==> config.mk <==
export PLATFORM = ihp-sg13g2
export DESIGN_NAME = bin_to_decimal
export DESIGN_NICKNAME = d
export VERILOG_FILES = /design/src/rtl/bin_to_decimal_pkg.sv /design/src/rtl/bin_to_decimal_bcd_add3.sv /design/src/rtl/bin_to_decimal.sv
export SDC_FILE = /design/constraint.sdc
export NUM_CORES = 1
export LEC_CHECK = 0
export BUFFER_PORTS_ARGS = -buffer_cell sg13g2_buf_2
export CAP_MARGIN = 20
export CORE_AREA = 18 18 81 84
export DETAILED_ROUTE_END_ITERATION = 16
export DIE_AREA = 0 0 99 102
export PLACE_DENSITY = 0.75
export SLEW_MARGIN = 10
export SYNTH_ARGS = -nofsm -noshare
export SYNTH_HDL_FRONTEND = slang
export SYNTH_SLANG_ARGS = --single-unit
==> constraint.sdc <==
create_clock -name clk_i -period 1.1 [get_ports clk_i]
set_input_delay 0.11 -clock clk_i [delete_from_list [all_inputs] [get_ports clk_i]]
set_output_delay 0.11 -clock clk_i [all_outputs]
set_load 0.1 [all_outputs]
==> src/rtl/bin_to_decimal_pkg.sv <==
// Shared constants and types for the binary-to-BCD scoreboard converter.
package bin_to_decimal_pkg;

    localparam int BIN_W   = 7;
    localparam int DIGIT_W = 4;
    localparam int N_ITER  = BIN_W;
    localparam int CNT_W   = $clog2(N_ITER);
    localparam int MAX_DEC = 99;

    typedef logic [DIGIT_W-1:0] bcd_digit_t;

endpackage

==> src/rtl/bin_to_decimal_bcd_add3.sv <==
// Double-dabble nibble correction: add 3 when the digit is 5 or more.
module bcd_add3
    import bin_to_decimal_pkg::*;
(
    input  bcd_digit_t d_i,
    output bcd_digit_t d_o
);

    assign d_o = (d_i >= DIGIT_W'(5)) ? d_i + DIGIT_W'(3) : d_i;

endmodule

==> src/rtl/bin_to_decimal.sv <==
// Iterative 7-bit binary to two-digit BCD converter, one bit per cycle.
// Define BIN_TO_DECIMAL_CLAMP_EN to saturate inputs above 99 to 99.
module bin_to_decimal
    import bin_to_decimal_pkg::*;
(
    input  logic               clk_i,
    input  logic               rst_i,
    input  logic [BIN_W-1:0]   bin_i,
    output logic [DIGIT_W-1:0] tens_o,
    output logic [DIGIT_W-1:0] ones_o
);

    logic [BIN_W-1:0]     shift_q;
    logic [2*DIGIT_W-1:0] bcd_q;
    logic [CNT_W-1:0]     cnt_q;

    bcd_digit_t           ones_fix;
    bcd_digit_t           tens_fix;
    logic [2*DIGIT_W-1:0] bcd_nxt;
    logic [BIN_W-1:0]     shift_nxt;
    logic [BIN_W-1:0]     bin_sampled;
    logic                 last_iter;

    bcd_add3 u_add3_ones (
        .d_i (bcd_q[DIGIT_W-1:0]),
        .d_o (ones_fix)
    );

    bcd_add3 u_add3_tens (
        .d_i (bcd_q[2*DIGIT_W-1:DIGIT_W]),
        .d_o (tens_fix)
    );

    // tens_fix[3] is the hundreds bit; dropping it yields value mod 100
    // because higher digits never feed back into lower ones.
    assign bcd_nxt   = {tens_fix[DIGIT_W-2:0], ones_fix, shift_q[BIN_W-1]};
    assign shift_nxt = {shift_q[BIN_W-2:0], 1'b0};
    assign last_iter = (cnt_q == CNT_W'(N_ITER - 1));

`ifdef BIN_TO_DECIMAL_CLAMP_EN
    localparam logic [BIN_W-1:0] MAX_BIN = BIN_W'(MAX_DEC);

    assign bin_sampled = (bin_i > MAX_BIN) ? MAX_BIN : bin_i;
`else
    assign bin_sampled = bin_i;
`endif

    always_ff @(posedge clk_i) begin
        if (rst_i) begin
            tens_o  <= '0;
            ones_o  <= '0;
            shift_q <= '0;
            bcd_q   <= '0;
            cnt_q   <= '0;
        end else if (last_iter) begin
            tens_o  <= bcd_nxt[2*DIGIT_W-1:DIGIT_W];
            ones_o  <= bcd_nxt[DIGIT_W-1:0];
            shift_q <= bin_sampled;
            bcd_q   <= '0;
            cnt_q   <= '0;
        end else begin
            shift_q <= shift_nxt;
            bcd_q   <= bcd_nxt;
            cnt_q   <= cnt_q + CNT_W'(1);
        end
    end

endmodule

=== Word level (Yosys, flattened, before mapping) ===
Index checks and enable logic that the tools add are counted.

* Bits in registers: 26
* Input bits: 9
* Word-level logic and storage cells: 18

* $add $sub $neg: 3
* Magnitude comparators: 2
* Equality and inequality tests: 1
* Multiplexer cells: 3
* Bitwise operators: 1
* Reduce and logical (&&, ||, !) cells: 2

{| class="wikitable"
|+ Operators with widths
! cell !! number
|-
| $ge 4x3->1 const B || 2
|-
| $mux 7 || 1
|-
| $add 4x2->4 const B || 1
|-
| $mux 4 || 1
|-
| $reduce_or 2->1 || 2
|-
| $add 3x1->3 const B || 1
|-
| $add 3x2->3 const B || 1
|-
| $eq 3x3->1 const B || 1
|-
| $mux 3 || 1
|-
| $not 1->1 || 1
|}

=== Depth between registers and ports, before layout ===
Gate-level depths: netlist of run 1.

* Word-level depth: 3
* Gate-level depth with buffers: 5
* Mapped depth without buffers: 4

=== Cells and area by module ===
From an unflattened synthesis of run 1, not the netlist that was laid out.

* Cell total of the unflattened synthesis: 105
* Area total of the unflattened synthesis: 2240.7 µm²

{| class="wikitable"
|+ By module, submodules not included
! module !! times used !! cells each !! area an instance (µm²) !! sequential area each (µm²)
|-
| bin_to_decimal || 1 || 79 || 1954.1 || 1273.7
|-
| bcd_add3 || 2 || 13 || 143.3 || 0.0
|}

=== Worst setup path before layout of run 1 ===
OpenSTA, ideal clock, no wires.

* Path kind: register to register
* Start point: reg cnt_q[0]
* End point: reg tens_o[0]
* Library setup time: 0.128 ns
* Data arrival time: 0.711 ns
* Data required time: 0.972 ns
* Slack: 0.261 ns
* Cell stages (with the launch flop): 6
* Clock period less this slack: 0.839 ns
* Cells stage by stage: dfrbpq_1 nand3b_1 nor2b_2 buf_8 nand2_1 o21ai_1

* Cells in the longest elaborated chain, start to end: 1

{| class="wikitable"
|+ Ends and longest elaborated chain
! what !! RTL line !! text
|-
| start, declared || bin_to_decimal.sv:15 || <nowiki>logic [CNT_W-1:0] cnt_q;</nowiki>
|-
| start signal, assigned || bin_to_decimal.sv:64 || <nowiki>cnt_q <= cnt_q + CNT_W'(1);</nowiki>
|-
| $eq 3x3->1 || bin_to_decimal.sv:38 || <nowiki>assign last_iter = (cnt_q == CNT_W'(N_ITER - 1));</nowiki>
|-
| end signal, assigned || bin_to_decimal.sv:56 || <nowiki>tens_o <= bcd_nxt[2*DIGIT_W-1:DIGIT_W];</nowiki>
|-
| end, declared || bin_to_decimal.sv:9 || <nowiki>output logic [DIGIT_W-1:0] tens_o,</nowiki>
|}

No other way between the ends.
A chain may end at the register's enable or synchronous reset.

=== Worst setup path in the final report of run 1 ===
* Start point: reg cnt_q[0]
* End point: reg tens_o[2]

The elaborated chain is that of the path after synthesis.

==> flow_summary.yaml, run 1 <==
routing:
  drt_pass_1_iters: 4
  drcViolationCount: 0
  drt.antenna.violating_nets: 0
  routed-via-count: 722
  drt-vias-per-instance: 4.91
  drt_first_iter_violations: 45
  drt-wirelength-per-cell_um: 18.5
  postRouteWirelength_mm: 2.72
finish:
  final-instance-count-excl-fill: 147
  final_cell_area_um2: 2320
  layout-drive-gt1-share: 0.163
  multiInputGateArea_um2: 582
  seq_area_um2: 1270
  num-nets-final: 156
  area_delta_synth_final_pct: 19.8
  mostFrequentLayoutCells: "dfrbpq_1 (26), tiehi (26), buf_2 (22)"
  antenna_diode_count: 0
  nFillCells: 219
clock_tree:
  postCtsResizedCells: 0
  cts_tree: "built"
  htree_levels: 2
  cts_num_sinks: 26
  clock_root_cell: "buf_2"
  cts_hold_buffers: 0
  clk_pin_slew_worst_paths_ns: 0.07
  worst_skew_pair_latency_ns: 0.20
  clock_path_buffers: 2
  cts.repair_timing.setup_buffer_count: 0
  cts_buffers: 5
worst_hold_path:
  worst_hold_path.num_cells: 2
  min-delay-path-class: "in -> reg"
sta:
  maxSlewHeadroom: 0.913
  hold_violations: 0
  unrepaired_setup_endpoints_after_global_routing: "no"
  max_slew.worst_pin.slew_ns: 0.219
  layout_min_cycle_time_ns: 0.945
  finClkSkew_ns: 0.00514
  drv_fanout: 0
  fin_crit_sh: 0.859
  worst_hold_slack_ns: 0.0488
  max_freq_mhz: 1060
  slew_violations: 0
  finalSetupTns_ns: 0
  setup-violations-final: 0
grt:
  grt_start_max_net_pins: 9
  grt_overflow_total: 0
  gr-usage-all-layers: 0.0424
  first_global_vias: 766
  grt_pass1_wl_mm: 4.59
  grt_antenna_before_repair: 0
critical_path:
  crit_required_ns: 1.17
  worst-endpoint-arrival_ns: 1.01
  critical_path.endpoint_type: "flop"
  worst_r2r_path_depth: 5
  path_class: "reg -> reg"
  cp-start-kind: "flop"
  critical_path.max_fanout: 7
die:
  design.die.area_um2: 10100
  num_rows: 17
  pin_count: 17
  initial_core_util: 0.483
  die_y_um: 102
  tap-cell-count: 0
  die_w_um: 99
  core_um2: 4010
power_and_ir_drop:
  power_density_nw_per_um2: 692
  p_leak_nw: 114
  worst_ir_drop_vdd_mv: 3.03
  report.power.total_w: 0.00161
logic_synthesis:
  synth_area_per_cell_um2: 20.0
  postSynthRegisterBits: 26
  synthCells: 97
  synth-warning-count: 1
  synth-seq-area-share: 0.658
  synth_cell_type_count: 20
  syn_area_um2: 1940
placement:
  placement.cell_area_um2: 2260
  dp_cells: 140
  place_congestion: 0.471
  place.detailed.hpwl_mm: 2.18
  io_buffers: 16
job:
  cap_viol_max_count: 0
status:
  outcome: "completed"
-- power breakdown --
group	switching, W	internal, W
registers	0.00000569	0.00128
logic	0.0000257	0.0000174
clock network	0.000182	0.0000968
-- per-stage QoR --
| stage | utilization | setup WS (ns) |
|---|---|---|
| floorplan | - | 0.261 |
| global placement | 0.564 | 0.225 |
| detailed placement | 0.564 | 0.177 |
| CTS | 0.578 | 0.148 |
| global route | 0.578 | 0.0525 |
| finish | 0.578 | 0.155 |
-- worst max-delay path, stage by stage (launching register included) --
cell and delay, ns:
dfrbpq_1 0.23, nand3b_1 0.13, nor2b_2 0.19, buf_1 0.15, nand2_1 0.07, o21ai_1 0.04
-- synth_stat cells --
| library cell | number | area share |
|---|---|---|
| a21o_1 | 2 | 0.013 |
| a21oi_1 | 5 | 0.023 |
| a22oi_1 | 9 | 0.050 |
| and2_1 | 4 | 0.019 |
| buf_8 | 1 | 0.012 |
| dfrbpq_1 | 26 | 0.66 |
| inv_1 | 9 | 0.025 |
| mux2_1 | 2 | 0.019 |
| nand2_1 | 5 | 0.019 |
| nand2b_1 | 2 | 0.0094 |
| nand3b_1 | 2 | 0.013 |
| nor2_1 | 10 | 0.037 |
| nor2_2 | 1 | 0.0056 |
| nor2b_1 | 4 | 0.019 |
| nor2b_2 | 1 | 0.0066 |
| o21ai_1 | 10 | 0.047 |
| or2_1 | 1 | 0.0047 |
| tiehi | 1 | 0.0037 |
| xnor2_1 | 1 | 0.0075 |
| xor2_1 | 1 | 0.0075 |
-- cells by family after synthesis --
logic type             synth area share
multiplexers                     0.0187
buffers and inverters            0.0375
AO/OA/AOI/OAI                     0.134
flip-flops                        0.658
XOR/XNOR                         0.0150
AND/OR/NAND/NOR                   0.133
other                           0.00375
-- worst paths after layout --
kind	start	end	slack, ns
worst min-delay path	bin_i[0]	shift_q[0]	0.05
worst max-delay path	cnt_q[0]	tens_o[2]	0.16
worst min register to register	tens_o[1]	tens_o[1]	0.29
worst max register to register	cnt_q[0]	tens_o[2]	0.16
-- state kept, by name (all words and copies together) (netlist names) --
register	flops
ones_o	4
bcd_q	8
shift_q	7
cnt_q	3
tens_o	4
-- final cells by class --
cell class | count | share of cell area
flip-flops and latches | 26 | 0.549
multi-input cells | 60 | 0.251
tie cells | 26 | 0.0814
repair buffers | 19 | 0.0728
inverters | 9 | 0.0211
clock buffers | 5 | 0.0196
clock inverters | 2 | 0.00469
-- routing by layer --
metal / wire length (µm) / track usage / vias to the layer above
Metal2: 1620 / 0.109 / 299
Metal3: 1090 / 0.0650 / 4
Metal5: 0 / 0 / -
Metal4: 11 / 0 / 0
Metal1: - / - / 419
Note: power is estimated with default switching activity, not from simulation.
==> run 2, diff against run 1 <==
- CELL_PAD_IN_SITES_DETAIL_PLACEMENT: default -> 1
- CELL_PAD_IN_SITES_GLOBAL_PLACEMENT: default -> 2
- CORE_AREA: 18 18 81 84 -> default
- CORE_UTILIZATION: default -> 38
- DIE_AREA: 0 0 99 102 -> default
- PLACE_DENSITY: 0.75 -> 0.81
==> run 2 against run 1 <==
Net effect: non-clock buffer count is the same; hold slack gained 0.015 ns; flip-flop and latch count is the same; register-to-register slack is essentially flat; clock-buffer cell count is the same; combinational power grew 4%; die area grew 12%; sequential power is essentially flat; sequential share of layout area shrank 0.64 points; largest power group unchanged.
==> flow_summary.yaml, run 2 (synthesis gave the netlist of run 1 again) <==
status:
  outcome: "completed"
critical_path:
  crit_required_ns: 1.18
  end_of_the_worst_register_to_register_path: "shift_q[5]"
  crit_slowest_cell: "dfrbpq_1"
  worst-endpoint-arrival_ns: 1.03
  critical-path-max-stage-delay_ns: 0.22
  path_class: "reg -> reg"
  worst_r2r_path_depth: 5
  worst_path_dominant_cell_family: "simple AND/OR/NAND/NOR gates"
  rrSetupSlack_ns: 0.14
  crit_path_end: "shift_q[5]"
  startpoint: "cnt_q[1]"
  cp-start-kind: "flop"
  worstReg2RegStart: "cnt_q[1]"
  cp_depth: 5
  timing.critical_path.buf_inv: 2
  worst_path_cell_trace: "nand3b_1 > nor2_2 > buf_1 > a22oi_1 > inv_1"
  critical_path.endpoint_type: "flop"
  critical_path.max_fanout: 7
finish:
  mostFrequentLayoutCells: "dfrbpq_1 (26), tiehi (26), buf_2 (17)"
  area_delta_synth_final_pct: 21.2
  final-instance-count-excl-fill: 147
  largest_register_ffs: 8
  largest-register: "bcd_q"
  num-nets-final: 156
  largest_registers: "bcd_q x8, shift_q x7"
  antenna_diode_count: 0
  final_cell_area_um2: 2350
  layout-drive-gt1-share: 0.163
clock_tree:
  postCtsResizedCells: 0
  cts_buffers: 5
  clock_root_cell: "buf_4"
  cts_hold_buffers: 0
  cts_num_sinks: 26
  clk_pin_slew_worst_paths_ns: 0.05
  worst_skew_pair_latency_ns: 0.19
  cts.repair_timing.setup_buffer_count: 0
  cts_tree: "built"
  clock_path_buffers: 2
  htree_levels: 2
routing:
  drt.antenna.violating_nets: 0
  drcViolationCount: 0
  drt_pass_1_iters: 4
  postRouteWirelength_mm: 3.04
  drt_first_iter_violations: 16
  drt-vias-per-instance: 4.89
  routed-via-count: 719
  drt-wirelength-per-cell_um: 20.7
grt:
  grt_overflow_total: 0
  grt_start_max_net_pins: 9
  grt_antenna_before_repair: 0
  first_global_vias: 846
  gr-usage-all-layers: 0.0433
  grt_pass1_wl_mm: 5.14
die:
  die_w_um: 106
  core_um2: 4830
  die_y_um: 106
  design.die.area_um2: 11300
  num_rows: 18
  tap-cell-count: 0
  pin_count: 17
  initial_core_util: 0.401
placement:
  place.detailed.hpwl_mm: 2.44
  dp_cells: 140
  placement.cell_area_um2: 2260
  place_congestion: 0.470
  io_buffers: 16
sta:
  finClkSkew_ns: 0.00447
  hold_violations: 0
  maxSlewHeadroom: 0.914
  max_slew.worst_pin.slew_ns: 0.216
  setup-violations-final: 0
  drv_fanout: 0
  slew_violations: 0
  max_freq_mhz: 1040
  finalSetupTns_ns: 0
  layout_min_cycle_time_ns: 0.959
  unrepaired_setup_endpoints_after_global_routing: "no"
  fin_crit_sh: 0.871
power_and_ir_drop:
  worst_ir_drop_vdd_mv: 5.84
  report.power.total_w: 0.00171
  p_leak_nw: 150
  power_density_nw_per_um2: 727
job:
  cap_viol_max_count: 0
worst_hold_path:
  min-delay-path-class: "in -> reg"
## run 2: changes by cell type in the layout (fill, tap and decap cells not counted)
cell | before | now
buf_2 | 22 | 17
buf_4 | 0 | 5
## run 2: stage by stage
stage          setup slack [ns]   util  hold slack [ns]
6_report                  0.141  0.485           0.0634
4_1_cts                   0.123  0.485           0.0572
2_1_floorplan             0.261      -            0.163
3_3_place_gp              0.191  0.468            0.262
3_5_place_dp              0.146  0.468            0.266
5_1_grt                  0.0171  0.485           0.0452
## run 2: layer usage
| layer | global-route usage | up-vias | wire, µm |
|---|---|---|---|
| Metal2 | 0.125 | 294 | 1930 |
| Metal5 | 0 | - | 0 |
| Metal1 | - | 423 | - |
| Metal3 | 0.0568 | 2 | 1100 |
| Metal4 | 0 | 0 | 14 |
## run 2: area by class of cell
class                      instances  area, µm²
clock buffer                       5       72.6
clock inverter                     2       10.9
fill                             331       2490
inverter                           9       49.0
multi-input combinational         60        582
sequential                        26       1270
tie                               26        189
timing repair buffer              19        169
## run 2: worst reg2reg max path, stage delays in order (launching register included)
cell and delay [ns]:
dfrbpq_1 0.22, nand3b_1 0.18, nor2_2 0.14, buf_1 0.17
a22oi_1 0.09, inv_1 0.04
## run 2: worst min-delay path by stage
stage	to	slack (ns)	startpoint	cells past startpoint
final	shift_q[0]	0.06	bin_i[0]	2
after global routing	shift_q[0]	0.05	bin_i[0]	2
after CTS	shift_q[0]	0.06	bin_i[0]	2
after detailed placement	shift_q[0]	0.27	bin_i[0]	2
after global placement	shift_q[0]	0.26	bin_i[0]	2
after floorplan	cnt_q[2]	0.16	rst_i	1
## run 2: report_power, final
part | internal (W) | total (W) | switching, W
Sequential | 0.00129 | 0.00129 | 0.00000584
Clock | 0.000174 | 0.000368 | 0.000195
Combinational | 0.0000174 | 0.0000448 | 0.0000274
Total | 0.00148 | 0.00171 | 0.000228
==> run 3, diff against run 2 <==
--- a/config.mk
+++ b/config.mk
@@ -10,7 +10,8 @@
 export CELL_PAD_IN_SITES_DETAIL_PLACEMENT = 1
 export CELL_PAD_IN_SITES_GLOBAL_PLACEMENT = 2
-export CORE_UTILIZATION = 38
+export CORE_UTILIZATION = 34
 export DETAILED_ROUTE_END_ITERATION = 16
-export PLACE_DENSITY = 0.81
+export HOLD_SLACK_MARGIN = 0.08
+export PLACE_DENSITY = 0.77
 export SLEW_MARGIN = 10
 export SYNTH_ARGS = -nofsm -noshare
==> constraint.sdc (replaced) <==
create_clock -name clk_i -period 0.8 [get_ports clk_i]
set_input_delay 0.12 -clock clk_i [delete_from_list [all_inputs] [get_ports clk_i]]
set_output_delay 0.12 -clock clk_i [all_outputs]
set_load 0.1 [all_outputs]
==> run 3 against run 2 <==
Net effect: global-route usage fell by 0.54 points; hold slack improved by 0.032 ns; critical path depth did not move; the flow now finishes with violations (negative setup slack); clock-buffer cell count rose by 1; highest routed layer is now Metal3; flip-flop and latch count did not move; wire length rose by 1.9%; total power rose by 40%.
==> flow_summary.yaml, run 3 (synthesis gave the netlist of run 1 again) <==
die:
  num_rows: 19
  pin_count: 17
  die_w_um: 110
  core_um2: 5380
  tap-cell-count: 0
  design.die.area_um2: 12200
  die_y_um: 110
  initial_core_util: 0.360
power_and_ir_drop:
  worst_ir_drop_vdd_mv: 7.18
  power_density_nw_per_um2: 949
  p_leak_nw: 174
routing:
  drt_first_iter_violations: 22
  postRouteWirelength_mm: 3.09
  drt-wirelength-per-cell_um: 19.3
  drt_pass_1_iters: 4
  routed-via-count: 771
  drt-vias-per-instance: 4.82
  drt.antenna.violating_nets: 0
  drcViolationCount: 0
clock_tree:
  cts_tree: "built"
  cts_buffers: 5
  clk_pin_slew_worst_paths_ns: 0.05
  worst_skew_pair_latency_ns: 0.20
  clock_root_cell: "buf_4"
  cts_num_sinks: 26
  clock_path_buffers: 2
  htree_levels: 2
sta:
  layout_min_cycle_time_ns: 0.833
  unrepaired_setup_endpoints_after_global_routing: "yes"
  finClkSkew_ns: 0.00718
  max_slew.worst_pin.slew_ns: 0.216
  setup-violations-final: 14
  hold_violations: 0
  max_freq_mhz: 1200
  fin_crit_sh: 1.04
  maxSlewHeadroom: 0.914
  postLayoutSetupSlackWorst_ns: -0.0328
  drv_fanout: 0
  slew_violations: 0
  worst_hold_slack_ns: 0.0958
finish:
  largest-register: "bcd_q"
  layout-drive-gt1-share: 0.194
  largest_register_ffs: 8
  final_cell_area_um2: 2520
  num-nets-final: 168
  area_delta_synth_final_pct: 30.4
  layout.cells.most_common: "tiehi"
  antenna_diode_count: 0
  nFillCells: 375
  largest_registers: "bcd_q x8, shift_q x7"
  mostFrequentLayoutCells: "tiehi (26), dfrbpq_1 (24), buf_2 (17)"
critical_path:
  critical_path.max_fanout: 8
  timing.critical_path.buf_inv: 2
  critical_path.endpoint_type: "flop"
  worst_path_dominant_cell_family: "simple AND/OR/NAND/NOR gates"
  crit_required_ns: 0.88
  cp-start-kind: "flop"
  worst_path_cell_trace: "nand3b_1 > nor2b_2 > buf_8 > a22oi_1 > inv_1"
  worst-endpoint-arrival_ns: 0.91
  path_class: "reg -> reg"
  crit_slowest_cell: "dfrbpq_2"
  critical-path-max-stage-delay_ns: 0.19
placement:
  place.detailed.hpwl_mm: 2.40
  io_buffers: 16
  dp_worst_setup_slack_ns: -0.0455
  place_congestion: 0.467
  placement.cell_area_um2: 2350
grt:
  grt_overflow_total: 0
  grt_antenna_before_repair: 0
  first_global_vias: 851
  grt_pass1_wl_mm: 4.91
  gr-usage-all-layers: 0.0379
  grt_start_max_net_pins: 9
status:
  failed_checks: "negative setup slack"
  outcome: "finished with violations"
worst_hold_path:
  min-delay-path-class: "in -> reg"
job:
  cap_viol_max_count: 0
[run 3: changes by cell type in the layout (fill, tap and decap cells not counted)]
| cell | change |
|---|---|
| nand2b_2 | +1 |
| dlygate4sd3_1 | +3 |
| buf_4 | +2 |
| buf_8 | +2 |
| dfrbpq_2 | +2 |
| dfrbpq_1 | -2 |
| buf_1 | +6 |
| nand2b_1 | -1 |
[run 3: tightest hold or removal path: cells and delay by family]
kind,cells,cell delay (ns)
AOI/OAI and AO/OA,1,0.06
buffers and inverters,2,0.09
[run 3: through the flow]
stage	TNS, ns	total power (W)	std cells	utilization
global route	-1.28	0.00248	160	0.469
floorplan	-0.129	0.00184	122	-
finish	-0.310	0.00239	160	0.469
global placement	-0.0209	0.00187	146	0.436
CTS	-0.471	0.00241	157	0.462
detailed placement	-0.348	0.00187	146	0.436
[run 3: per-layer routing]
layer	vias up	wire length, µm	part of all wire	track usage
Metal1	446	-	-	-
Metal2	325	1900	0.61	0.0986
Metal3	0	1190	0.39	0.0583
Metal4	0	0	0	0
Metal5	-	0	0	0
[run 3: path summary, 6_finish.rpt]
path                            slack, ns  depth (start not counted)  startpoint          to
worst max-delay path                -0.03                          5    cnt_q[0]   tens_o[3]
worst max register to register      -0.03                          5    cnt_q[0]   tens_o[3]
worst min register to register       0.29                          2   tens_o[0]   tens_o[0]
worst min-delay path                  0.1                          3    bin_i[5]  shift_q[5]
[run 3: repair_timing]
action,CTS,global route
setup buffers,1,2
gates resized for setup,1,2
endpoints found under the hold margin,2,1
hold buffers,2,1
pin swaps,10,1
endpoints found under the setup margin,16,25
[run 3: power breakdown]
| group | internal [W] | switching [W] |
|---|---|---|
| combinational | 0.0000452 | 0.0000464 |
| sequential | 0.00177 | 0.00000425 |
| clock | 0.000253 | 0.000275 |
| total | 0.00207 | 0.000325 |
[run 3: cell type report]
class                           count  area (µm²)  area share
Multi-Input combinational cell     60         588       0.233
Sequential cell                    26        1280       0.506
Clock inverter                      2        10.9     0.00431
Timing Repair Buffer               31         330       0.131
Clock buffer                        6        79.8      0.0316
Inverter                            9        49.0      0.0194
Tie cell                           26         189      0.0748
